$ cat src/rtl/stage4.sv
// stage4 - MEM stage of the 5-stage pipeline.
//
// Purpose:
//   Takes the EX/MEM pipeline registers and performs loads and stores over a
//   variable-latency request/ready data-memory handshake. It also resolves the
//   branch redirect, stalls upstream while an access is outstanding, and
//   produces the MEM/WB registers that feed writeback and the EX forwarding
//   unit.
//
// Parameters:
//   MEM_TIMEOUT  maximum BUSY cycles to wait for dmemReady before the access
//                is abandoned
//   CNT_W        width of the timeout counter; must hold MEM_TIMEOUT
//
// Ports:
//   clk, rstn                       clock; asynchronous active-low reset
//   exmemRd/Alu/Reg2/Zero           EX/MEM destination, ALU result (address),
//                                   store data and zero flag
//   exmemBranchTarget               computed branch target
//   exmemMemCtrl                    [2]=Branch [1]=MemRead [0]=MemWrite
//   exmemWbCtrl                     [1]=MemtoReg [0]=RegWrite
//   dmemRdata, dmemReady            memory read data; access completes this cycle
//   dmemReq/We/Addr/Wdata           registered memory request (We: 1=store)
//   memStall                        hold EX/MEM registers and PC upstream
//   pcSrc, branchTarget             branch redirect
//   memFault                        sticky access fault, cleared only by reset
//   memwbRd/Alu/ReadData/WbCtrl     MEM/WB registers (WbCtrl[0] = RegWrite)
//
// Optional feature (macro STAGE4_MISALIGN_CHK_EN):
//   When defined, an access whose address has bits [1:0] != 0 is not issued.
//   It retires as a bubble and sets memFault. When undefined, every access is
//   issued unchecked.

module stage4 #(
    parameter int MEM_TIMEOUT = 16,
    parameter int CNT_W       = 5
) (
    input  logic        clk,
    input  logic        rstn,
    input  logic [4:0]  exmemRd,
    input  logic [31:0] exmemAlu,
    input  logic [31:0] exmemReg2,
    input  logic        exmemZero,
    input  logic [31:0] exmemBranchTarget,
    input  logic [2:0]  exmemMemCtrl,
    input  logic [1:0]  exmemWbCtrl,
    input  logic [31:0] dmemRdata,
    input  logic        dmemReady,
    output logic        dmemReq,
    output logic        dmemWe,
    output logic [31:0] dmemAddr,
    output logic [31:0] dmemWdata,
    output logic        memStall,
    output logic        pcSrc,
    output logic [31:0] branchTarget,
    output logic        memFault,
    output logic [4:0]  memwbRd,
    output logic [31:0] memwbAlu,
    output logic [31:0] memwbReadData,
    output logic [1:0]  memwbWbCtrl
);

    typedef enum logic {IDLE, BUSY} state_t;

    state_t           state;
    logic [CNT_W-1:0] toCnt;

    logic acc;
    logic isStore;
    logic misalign;
    logic expire;

    // Setting both MemRead and MemWrite is treated as a store.
    assign acc     = exmemMemCtrl[1] | exmemMemCtrl[0];
    assign isStore = exmemMemCtrl[0];

`ifdef STAGE4_MISALIGN_CHK_EN
    assign misalign = (exmemAlu[1:0] != 2'b00);
`else
    assign misalign = 1'b0;
`endif

    // Last BUSY cycle the stage may wait for ready.
    assign expire = (toCnt == CNT_W'(MEM_TIMEOUT - 1));

    // On the expiry cycle the stall is released, so the instruction retires as a NOP.
    always_comb begin
        memStall = 1'b0;
        case (state)
            IDLE:    memStall = acc && !misalign;
            BUSY:    memStall = !dmemReady && !expire;
            default: memStall = 1'b0;
        endcase
    end

    assign pcSrc        = exmemMemCtrl[2] & exmemZero & !memStall;
    assign branchTarget = exmemBranchTarget;

    // EX/MEM -> MEM/WB boundary, with the memory request register alongside.
    always_ff @(posedge clk or negedge rstn) begin
        if (!rstn) begin
            state         <= IDLE;
            toCnt         <= '0;
            dmemReq       <= 1'b0;
            dmemWe        <= 1'b0;
            dmemAddr      <= '0;
            dmemWdata     <= '0;
            memFault      <= 1'b0;
            memwbRd       <= '0;
            memwbAlu      <= '0;
            memwbReadData <= '0;
            memwbWbCtrl   <= '0;
        end else begin
            case (state)
                IDLE: begin
                    if (!acc) begin
                        memwbRd       <= exmemRd;
                        memwbAlu      <= exmemAlu;
                        memwbReadData <= '0;
                        memwbWbCtrl   <= exmemWbCtrl;
                    end else if (misalign) begin
                        memwbWbCtrl <= '0;
                        memFault    <= 1'b1;
                    end else begin
                        memwbWbCtrl <= '0;
                        dmemReq     <= 1'b1;
                        dmemWe      <= isStore;
                        dmemAddr    <= exmemAlu;
                        dmemWdata   <= exmemReg2;
                        toCnt       <= '0;
                        state       <= BUSY;
                    end
                end
                BUSY: begin
                    if (dmemReady) begin
                        // Inputs are held stable while stalled, so the
                        // registered dmemWe still describes this access.
                        if (!dmemWe) begin
                            memwbReadData <= dmemRdata;
                        end
                        memwbRd     <= exmemRd;
                        memwbAlu    <= exmemAlu;
                        memwbWbCtrl <= exmemWbCtrl;
                        dmemReq     <= 1'b0;
                        toCnt       <= '0;
                        state       <= IDLE;
                    end else if (expire) begin
                        dmemReq     <= 1'b0;
                        toCnt       <= '0;
                        memwbWbCtrl <= '0;
                        memFault    <= 1'b1;
                        state       <= IDLE;
                    end else begin
                        toCnt       <= toCnt + 1'b1;
                        memwbWbCtrl <= '0;
                    end
                end
                default: state <= IDLE;
            endcase
        end
    end

endmodule

$ cat config.mk
export PLATFORM = asap7
export DESIGN_NAME = stage4
export DESIGN_NICKNAME = d
export VERILOG_FILES = /design/src/rtl/stage4.sv
export SDC_FILE = /design/constraint.sdc
export NUM_CORES = 1
export LEC_CHECK = 0
export BUFFER_PORTS_ARGS = -buffer_cell BUFx2_ASAP7_75t_R
export CORE_MARGIN = 1
export CORE_UTILIZATION = 35
export CORNER = TC
export DETAILED_ROUTE_END_ITERATION = 6
export RECOVER_POWER = 25
export SLEW_MARGIN = 0
export SYNTH_ARGS = -nofsm -noshare
export SYNTH_HDL_FRONTEND = slang
export SYNTH_SLANG_ARGS = --single-unit
$ cat constraint.sdc
# times in ps, capacitances in fF
create_clock -name clk -period 660 [get_ports clk]
set_input_delay 99 -clock clk [delete_from_list [all_inputs] [get_ports clk]]
set_output_delay 99 -clock clk [all_outputs]
set_load 10 [all_outputs]
Word level (Yosys, flattened, before mapping)
Cells that the tools add are included.
{ "word_totals": {"regBits": 144, "input_bits": 142, "output_inout_bits": 172, "wordCells": 62} }
{ "classes": {"add_sub_neg": 1, "eq_ne": 8, "muxes": 29, "n_bitwise": 4, "n_reduce_logical": 9} }
{ "op_table": {"columns": ["operator", "count"], "rows": [
  ["32-bit 2-to-1 mux", 5],
  ["32-bit case mux with 2 select lines", 2],
  ["5-bit 2-to-1 mux", 5],
  ["5-bit case mux with 2 select lines", 2],
  ["2-bit inequality test, second input constant", 5],
  ["1-bit 2-to-1 mux", 9],
  ["1-bit case mux with 2 select lines", 3],
  ["2-bit AND reduction", 3],
  ["3-bit AND reduction", 2],
  ["5-bit by 1-bit adder with 5-bit output, second input constant", 1],
  ["5-bit by 4-bit equality test with 1-bit output, second input constant", 1],
  ["2-bit 2-to-1 mux", 2],
  ["2-bit case mux with 2 select lines", 1],
  ["1-bit logical NOT", 3],
  ["3-bit by 2-bit inequality test with 1-bit output, second input constant", 1],
  ["1-bit bitwise AND", 2],
  ["2-bit by 1-bit inequality test with 1-bit output, second input constant", 1],
  ["1-bit logical AND", 1],
  ["1-bit NOT", 1],
  ["1-bit bitwise OR", 1]
]} }

Depth between registers and ports, before layout
Gate-level depths: netlist (run 1).
{ "depth": {"depth_word": 6, "ltp_mapped": 7, "mapped_depth_nobuf": 4} }

Worst setup path before layout (run 1)
OpenSTA, ideal clock, no wires.
{ "synth_path": {"kind": "input to output", "start": "input dmemReady", "end": "output pcSrc", "arrival_time_ps": 284.0, "t_required_ps": 561.0, "path_slack_ps": 277.0, "stages": 4, "n_path_buf": 1, "cell_sequence": "BUFx2 -> NOR2x1 -> AO21x1 -> NOR2x1"} }
{ "synth_between": {"elab_chain_cells": 5} }
{ "synth_rtl": {"columns": ["item", "line", "source"], "rows": [
  ["from (decl)", "48", "input logic dmemReady,"],
  ["1-bit logical NOT", "91", "BUSY: memStall = !dmemReady && !expire;"],
  ["1-bit logical AND", "91", null],
  ["1-bit case mux with 2 select lines", "89", "case (state)"],
  ["via memStall", "53", "output logic memStall,"],
  ["1-bit logical NOT", "96", "assign pcSrc = exmemMemCtrl[2] & exmemZero & !memStall;"],
  ["1-bit bitwise AND", "96", null],
  ["to (decl)", "54", "output logic pcSrc,"]
]} }
The timed path passes the listed nets, and every way through them passes these cells.

Worst setup path after layout (run 1)
{ "layout_path": {"start": "register dmemWe", "end": "output dmemWe"} }
{ "layout_rtl": {"columns": ["item", "line", "source"], "rows": [
  ["from (decl)", "50", "output logic dmemWe,"],
  ["from (signal assigned)", "127", "dmemWe <= isStore;"]
]} }
No word-level cell between the ends.

==> results of run 1 <==
-- stage by stage --
stage | utilization | power, W | instance area, um^2 | setup slack, ps | hold WS [ps]
6_report | 0.459 | 0.00133 | 122 | 222 | 34.7
5_1_grt | 0.459 | 0.00137 | 122 | 207 | 29.1
4_1_cts | 0.459 | 0.00134 | 122 | 219 | 32.0
3_5_place_dp | 0.439 | 0.00110 | 116 | 225 | 57.5
3_3_place_gp | 0.439 | 0.00110 | 116 | 227 | 55.9
2_1_floorplan | - | 0.000972 | 100 | 277 | 53.7
-- state kept, by name (all words and copies together) (netlist names), 2 cells and up --
| name | count |
|---|---|
| dmemAddr | 32 |
| dmemWdata | 32 |
| memwbAlu | 32 |
| memwbReadData | 32 |
| memwbRd | 5 |
| toCnt | 5 |
| memwbWbCtrl | 2 |
-- worst register-to-register path, stage delays in order (launching register included) --
cell,delay [ps]
DFFASRHQNx1,90
INVx4,47
OR3x2,102
NAND2x2,104
AO21x1,67
-- Yosys cell counts (all sizes together) --
| library cell | number |
|---|---|
| DFFASRHQN | 144 |
| INV | 142 |
| AO21 | 133 |
| BUF | 72 |
| AND2 | 64 |
| AND3 | 37 |
| AND4 | 32 |
| OA21 | 9 |
| OR2 | 4 |
| NAND2 | 3 |
| NOR2 | 3 |
| OAI21 | 3 |
| OR3 | 3 |
| OAI22 | 2 |
| XNOR2 | 2 |
| AO32 | 1 |
| TIEHI | 1 |
-- power by group through the flow --
| stage | Combinational, W | Clock [W] | Sequential, W |
|---|---|---|---|
| floorplan | 0.000584 | 0 | 0.000388 |
| global placement | 0.000699 | 0 | 0.000396 |
| detailed placement | 0.000700 | 0 | 0.000397 |
| CTS | 0.000702 | 0.000242 | 0.000392 |
| global route | 0.000720 | 0.000250 | 0.000396 |
| finish | 0.000695 | 0.000239 | 0.000392 |
-- cell families after synthesis --
group | count (synthesis) | share of synthesized area
compound gates | 148 | 0.143
other cells | 1 | 0.000465
buf+inv | 214 | 0.129
flops | 144 | 0.580
simple gates | 146 | 0.143
xor+xnor | 2 | 0.00341
-- worst min path at each step --
stage                                 to  slack, ps  depth (start not counted)
final                     memwbWbCtrl[0]         35                          2
after detailed placement        memFault         57                          1
after global placement          memFault         56                          1
after global routing      memwbWbCtrl[1]         29                          2
after CTS                 memwbWbCtrl[0]         32                          2
after floorplan                 memFault         54                          1
-- layout make-up --
type / instances / area share
Clock buffer: 19 / 0.0297
Multi-Input combinational cell: 296 / 0.224
Timing Repair Buffer: 252 / 0.152
Sequential cell: 144 / 0.449
Clock inverter: 13 / 0.0139
Inverter: 142 / 0.0514
Tie cell: 144 / 0.0518
Tap cell: 120 / 0.0288
-- layer usage --
metal,vias to the layer above,GRT usage
M7,-,0
M6,0,0.00146
M5,14,0.0290
M4,191,0.0458
M3,483,0.139
M2,3760,0.184
M1,2557,-
==> flow_summary_export.csv, run 1 <==
group,metric,value,unit
outcome,status,"complete, but fails checks",
outcome,violations,"slew limit",
clock_tree,clkSlewWorstSetupHoldPaths,16,ps
synthesis,synth_warnings,1,
grt,grt_max_degree,74,
final_layout,fin_nets,1139,
clock_tree,clock-root-buffer,"BUFx4",
min_path,hold_path.class,"primary input to register",
sta,finClkSkew,4.70,ps
synthesis,syn_area,94.0,um^2
detailed_routing,top_layer,"M6",
setup_path,crit_family,"flip-flops",
setup_path,cp-end-kind,"output pin",
die,io_pins,314,
job,drv_cap,0,
power,p_int,0.000674,W
detailed_routing,wirelength,2250,um
synthesis,yosys.area.top_type,"DFFASRHQNx1",
sta,fin_crit_sh,0.664,
sta,setup-violations-final,0,
setup_path,crit_arrival,340,ps
power,p_comb_frac,0.524,
synthesis,yosysSeqAreaShare,0.580,
final_layout,areaGrowthSynthToFinish,29.3,%
synthesis,avgSynthCellArea,0.144,um^2
setup_path,path_max_fanout,33,
power,ir_drop,3.95,mV
detailed_routing,m2_length,882,um
clock_tree,numCtsBuffers,17,
place,dp_cells,1098,
die,rows,60,
clock_tree,cts_hold_buf,0,
synthesis,ys_seq_elements,144,
sta,tightest_slew,382,ps
setup_path,reg2regPathDepth,4,
setup_path,regToRegEndpoint,"memwbAlu[31]",
die,core_area,265,um^2
sta,setup_tns,0,ps
clock_tree,htree_levels,4,
die,chipHeight,18.4,um
detailed_routing,wl_per_cell,1.99,um
final_layout,diodes,0,
final_layout,mostFrequentLayoutCell,"BUFx2",
setup_path,startpoint,"dmemWe",
clock_tree,clk_path_buf_depth,2,
detailed_routing,first_pass_iters,3,
power,pwr_density_cell,10900,nW/um^2
sta,maxSlewViolCount,147,
setup_path,cp-endpoint,"dmemWe",
detailed_routing,viasPerCell,6.20,
sta,min_period,438,ps
synthesis,yosys.cell_types.count,25,
sta,hold_violations,0,
setup_path,slowest_delay,157,ps
setup_path,cp.buffers_inverters,2,
final_layout,layout-drive-gt1-share,0.371,
power,swShare,0.492,
detailed_routing,vias,7005,
grt,grt_pass1_vias,6449,
final_layout,multiInputGateArea,27.2,um^2
place,place.gp.congestion,0.542,
final_layout,layoutNonFillerInstCount,1130,
grt,grt_first_pass_wirelength,3450,um
setup_path,path_class,"register to output pin",
detailed_routing,drtAntennaViolNets,0,
sta,max-slew-margin-rel,-0.193,
clock_tree,cts_resized,0,
power,clockPowerShare,0.180,
grt,grt_usage,0.0798,
final_layout,seq_area,54.6,um^2
clock_tree,clock_latency,83,ps
sta,max_freq,2280,MHz
setup_path,cp.required,561,ps
clock_tree,cts_tree,"built",
die,dieArea,338,um^2
synthesis,netlist_instances,655,
clock_tree,cts_setup_buffers,0,
final_layout,nFillCells,1467,
setup_path,reg2reg_setup_slack,230,ps
setup_path,crit_path_start_kind,"register",
setup_path,cp_slowest_cell,"DFFASRHQNx1",
grt,grt-ovfl-total,0,
min_path,worstHoldStart,"exmemWbCtrl[0]",
sta,rsz0062_at_grt,"no",
detailed_routing,drt_iter0_drc,109,
detailed_routing,wl_m3,959,um
detailed_routing,wl_m4,282,um
synthesis,synth.top_cells.by_area,"DFFASRHQNx1 58%, AO21x1 12%, INVx1 6.6%",
place,io_buffers,249,
detailed_routing,drc,0,
die,fp.dieW,18.4,um
synthesis,netlist.area_leader.share,0.580,
die,initial_core_util,0.355,
clock_tree,cts_sinks,144,
setup_path,cp_num_cells,2,
power,power.leakage,79.0,nW
setup_path,r2r_start,"state",
final_layout,layout_common_cells,"251 x BUFx2, 144 x DFFASRHQNx1, 144 x TIEHIx1",
place,dp_hpwl,1600,um
setup_path,cp_cell_sequence,"INVx1 > BUFx2",
power,pwr-share-seq,0.296,
power,power_switching,0.000653,W
Note: power is estimated with default switching activity, not from simulation.
==> inputs of run 2 (changes only) <==
==> constraint.sdc (replaced) <==
# times in ps, capacitances in fF
create_clock -name clk -period 390 [get_ports clk]
set_input_delay 58.5 -clock clk [delete_from_list [all_inputs] [get_ports clk]]
set_output_delay 58.5 -clock clk [all_outputs]
set_load 10 [all_outputs]
==> flow_summary_export.csv, run 2 (synthesized netlist as in run 1, its figures left out) <==
group,metric,value,unit
detailed_routing,drc,0,
final_layout,nFillCells,1464,
final_layout,layout_common_cells,"290 x BUFx2, 144 x DFFASRHQNx1, 144 x TIEHIx1",
final_layout,multiInputGateArea,27.3,um^2
setup_path,startpoint,"toCnt[2]",
setup_path,cp.required,332,ps
setup_path,cp-endpoint,"pcSrc",
place,io_buffers,249,
sta,setup-violations-final,0,
sta,finClkSkew,5.11,ps
power,power_switching,0.00112,W
power,pwr_density_cell,18000,nW/um^2
die,rows,60,
clock_tree,clk_path_buf_depth,2,
die,fp.dieW,18.4,um
setup_path,regToRegEndpoint,"memwbReadData[28]",
outcome,status,"completed",
place,place.gp.congestion,0.537,
power,p_comb_frac,0.526,
clock_tree,numCtsBuffers,17,
final_layout,layoutNonFillerInstCount,1186,
die,io_pins,314,
grt,grt-ovfl-total,0,
final_layout,layout-drive-gt1-share,0.404,
grt,grt_pass1_vias,6650,
final_layout,seq_area,54.6,um^2
clock_tree,cts_sinks,144,
setup_path,reg2regPathDepth,5,
sta,min_period,374,ps
setup_path,crit_arrival,316,ps
min_path,hold_path.class,"primary input to register",
detailed_routing,drtAntennaViolNets,0,
die,chipHeight,18.4,um
detailed_routing,vias,7200,
sta,fin_crit_sh,0.960,
sta,rsz0062_at_grt,"no",
setup_path,cp-end-kind,"output pin",
power,ir_drop,6.70,mV
final_layout,diodes,0,
sta,setup_tns,0,ps
sta,max-slew-margin-rel,0.162,
power,power.leakage,84.6,nW
die,core_area,265,um^2
detailed_routing,wirelength,2330,um
grt,grt_first_pass_wirelength,3600,um
sta,max_freq,2670,MHz
power,swShare,0.489,
min_path,worstHoldStart,"dmemRdata[16]",
power,pwr-share-seq,0.284,
die,initial_core_util,0.355,
clock_tree,clock-root-buffer,"BUFx4",
clock_tree,clock_latency,84,ps
setup_path,r2r_start,"state",
power,p_int,0.00117,W
grt,grt_max_degree,59,
setup_path,path_max_fanout,4,
detailed_routing,wl_per_cell,1.96,um
setup_path,path_class,"register to output pin",
clock_tree,clkSlewWorstSetupHoldPaths,17,ps
detailed_routing,first_pass_iters,3,
grt,grt_usage,0.0833,
setup_path,crit_path_start_kind,"register",
sta,maxSlewViolCount,0,
sta,tightest_slew,268,ps
clock_tree,cts_tree,"built",
power,clockPowerShare,0.190,
detailed_routing,drt_iter0_drc,124,
detailed_routing,viasPerCell,6.07,
final_layout,mostFrequentLayoutCell,"BUFx2",
clock_tree,htree_levels,4,
final_layout,areaGrowthSynthToFinish,35.4,%
sta,hold_violations,0,
setup_path,reg2reg_setup_slack,32,ps
job,drv_cap,0,
final_layout,fin_nets,1195,
place,dp_cells,1109,
die,dieArea,338,um^2
place,dp_hpwl,1640,um
-- run 2: layout make-up --
cell class | instances | area share
flip-flops and latches | 144 | 0.429
multi-input cells | 297 | 0.215
repair buffers | 307 | 0.179
tie cells | 144 | 0.0495
inverters | 142 | 0.0491
clock buffers | 20 | 0.0310
well taps | 120 | 0.0275
clock inverters | 12 | 0.0205
-- run 2: what timing repair did --
item / 4_1_cts / 5_1_grt
endpoints found under the hold margin: 40 / 0
resized for setup: 0 / 1
setup endpoints to repair: 2 / 1
hold buffers: 40 / 0
setup buffers: 2 / 2
cloned: 1 / 0
-- run 2: how the worst min path moves through the flow --
stage                             end  slack (ps)  cells past startpoint
floorplan                 dmemAddr[0]          37                      0
global placement             memFault          56                      1
detailed placement           memFault          57                      1
CTS                 memwbReadData[16]           4                      3
global route        memwbReadData[16]         0.1                      3
finish              memwbReadData[16]           6                      3
-- run 2: critical path, cell delays in order, from the launching register on --
cell,delay (ps)
DFFASRHQNx1,66
OR3x1,43
OR3x1,40
AO21x1,35
NOR2x1,15
BUFx3,31
-- run 2: routing by layer --
layer	share of wire	wire length (um)	vias to the layer above	GRT usage
M1	-	-	2671	-
M4	0.11	255	182	0.0390
M2	0.40	921	3870	0.198
M3	0.44	1030	465	0.147
M5	0.054	125	12	0.0309
M6	0.00043	1	0	0.00146
M7	0	0	-	0
-- run 2: power groups by stage --
stage	Clock, W	Combinational, W	Sequential [W]
3_5_place_dp	0	0.00120	0.000661
5_1_grt	0.000456	0.00125	0.000658
4_1_cts	0.000442	0.00122	0.000652
3_3_place_gp	0	0.00120	0.000660
6_report	0.000435	0.00121	0.000651
2_1_floorplan	0	0.000989	0.000656
-- run 2: through the flow --
stage / worst slack (ps) / hold WS, ps / area [um^2] / power (W) / util
2_1_floorplan: 48.5 / 37.3 / 100 / 0.00164 / -
3_3_place_gp: 42.3 / 56.0 / 118 / 0.00186 / 0.443
3_5_place_dp: 38.2 / 56.5 / 118 / 0.00186 / 0.443
4_1_cts: 0.423 / 3.61 / 127 / 0.00231 / 0.480
5_1_grt: 1.76 / 0.150 / 127 / 0.00236 / 0.480
6_report: 15.7 / 6.30 / 127 / 0.00229 / 0.480
==> inputs of run 3 (changes only) <==
--- a/config.mk
+++ b/config.mk
@@ -10,7 +10,7 @@
 export CORE_UTILIZATION = 35
 export CORNER = TC
 export DETAILED_ROUTE_END_ITERATION = 6
-export RECOVER_POWER = 25
+export RECOVER_POWER = 50
 export SLEW_MARGIN = 0
 export SYNTH_ARGS = -nofsm -noshare
 export SYNTH_HDL_FRONTEND = slang
==> flow_summary_export.csv, run 3 (synthesized netlist as in run 1, its figures left out) <==
group,metric,value,unit
sta,max-slew-margin-rel,0.180,
detailed_routing,viasPerCell,6.05,
setup_path,crit_path_start_kind,"register",
sta,finClkSkew,5.16,ps
setup_path,path_max_fanout,4,
grt,grt_max_degree,59,
final_layout,fin_nets,1195,
setup_path,crit_family,"simple AND/OR/NAND/NOR gates",
die,io_pins,314,
clock_tree,clk_path_buf_depth,2,
min_path,hold_path.class,"primary input to register",
detailed_routing,first_pass_iters,4,
clock_tree,htree_levels,4,
sta,setup_tns,0,ps
setup_path,slowest_delay,66,ps
clock_tree,numCtsBuffers,17,
die,dieArea,338,um^2
clock_tree,cts_sinks,144,
place,place.gp.congestion,0.537,
outcome,status,"completed",
grt,grt_first_pass_wirelength,3600,um
die,chipHeight,18.4,um
sta,tightest_slew,262,ps
setup_path,r2r_start,"state",
detailed_routing,drt_iter0_drc,114,
sta,hold_violations,0,
sta,maxSlewViolCount,0,
setup_path,crit_arrival,316,ps
final_layout,multiInputGateArea,27.3,um^2
die,fp.dieW,18.4,um
final_layout,layout-drive-gt1-share,0.404,
setup_path,cp_cell_sequence,"OR3x1 > OR3x1 > AO21x1 > NOR2x1 > BUFx3",
min_path,min_to,"memwbReadData[16]",
final_layout,seq_area,54.6,um^2
min_path,worstHoldPathCells,3,
clock_tree,clock-root-buffer,"BUFx4",
setup_path,cp.required,332,ps
min_path,worstHoldStart,"dmemRdata[16]",
place,dp_cells,1109,
sta,rsz0062_at_grt,"no",
setup_path,cp-end-kind,"output pin",
detailed_routing,wl_per_cell,1.96,um
final_layout,nFillCells,1465,
die,initial_core_util,0.355,
grt,grt_pass1_vias,6650,
power,ir_drop,6.98,mV
sta,max_freq,2670,MHz
final_layout,areaGrowthSynthToFinish,35.2,%
grt,grt_usage,0.0833,
setup_path,cp_slowest_cell,"DFFASRHQNx1",
setup_path,cp.buffers_inverters,1,
power,power.leakage,84.3,nW
job,drv_cap,0,
setup_path,path_class,"register to output pin",
place,io_buffers,249,
sta,fin_crit_sh,0.960,
detailed_routing,wirelength,2330,um
clock_tree,cts_tree,"built",
sta,setup-violations-final,0,
setup_path,reg2reg_setup_slack,32,ps
place,dp_hpwl,1640,um
final_layout,mostFrequentLayoutCell,"BUFx2",
grt,grt-ovfl-total,0,
final_layout,diodes,0,
detailed_routing,drtAntennaViolNets,0,
setup_path,cpMostUsedCell,"OR3x1",
clock_tree,clock_latency,84,ps
setup_path,reg2regPathDepth,5,
power,pwr_density_cell,18000,nW/um^2
clock_tree,clkSlewWorstSetupHoldPaths,17,ps
final_layout,layoutNonFillerInstCount,1186,
die,rows,60,
die,core_area,265,um^2
detailed_routing,vias,7170,
sta,min_period,374,ps
setup_path,regToRegEndpoint,"memwbReadData[28]",
final_layout,layout_common_cells,"293 x BUFx2, 144 x DFFASRHQNx1, 144 x TIEHIx1",
detailed_routing,drc,0,
-- run 3: tightest hold or removal path, stage by stage --
cell	delay (ps)
BUFx2	15
AND4x1	15
AO21x1	17
-- run 3: worst max-delay path by stage --
| stage | from | endpoint | slack (ps) | cells after the start |
|---|---|---|---|---|
| floorplan | toCnt[0] | pcSrc | 49 | 4 |
| global placement | state | memwbReadData[26] | 42 | 5 |
| detailed placement | state | memwbReadData[15] | 38 | 5 |
| CTS | toCnt[2] | pcSrc | 0.4 | 5 |
| global route | toCnt[2] | pcSrc | 2 | 5 |
| finish | toCnt[2] | pcSrc | 16 | 5 |
-- run 3: power breakdown --
part	internal [W]	leakage (nW)	switching, W
sequential	0.000605	24.3	0.0000463
clock	0.000230	7.60	0.000204
combinational	0.000338	52.4	0.000869
total	0.00117	84.3	0.00112
-- run 3: final cells by class --
class / count / area share
inverters: 142 / 0.0492
well taps: 120 / 0.0275
clock buffers: 20 / 0.0311
tie cells: 144 / 0.0495
flip-flops and latches: 144 / 0.429
clock inverters: 12 / 0.0205
multi-input cells: 297 / 0.215
repair buffers: 307 / 0.178
-- run 3: metrics by stage --
step / hold WS [ps] / utilization / total power [W] / setup WS [ps] / cell area (um^2)
2_1_floorplan: 37.3 / - / 0.00164 / 48.5 / 100
3_3_place_gp: 56.0 / 0.443 / 0.00186 / 42.3 / 118
3_5_place_dp: 56.5 / 0.443 / 0.00186 / 38.2 / 118
4_1_cts: 3.61 / 0.480 / 0.00231 / 0.423 / 127
5_1_grt: 0.150 / 0.480 / 0.00236 / 1.76 / 127
6_report: 6.60 / 0.480 / 0.00229 / 15.7 / 127
-- run 3: per-layer routing --
layer,up-vias,wire length [um],global-route usage
M7,-,0,0
M6,0,1,0.00146
M5,12,125,0.0309
M4,184,260,0.0390
M3,469,1020,0.147
M2,3834,921,0.198
M1,2671,-,-
-- run 3: repair_timing --
| action | in CTS | in global routing |
|---|---|---|
| gates cloned | 1 | 0 |
| endpoints found under the hold margin | 40 | 0 |
| setup buffers | 2 | 2 |
| hold buffers | 40 | 0 |
| endpoints found under the setup margin | 2 | 1 |
| resized for setup | 0 | 1 |
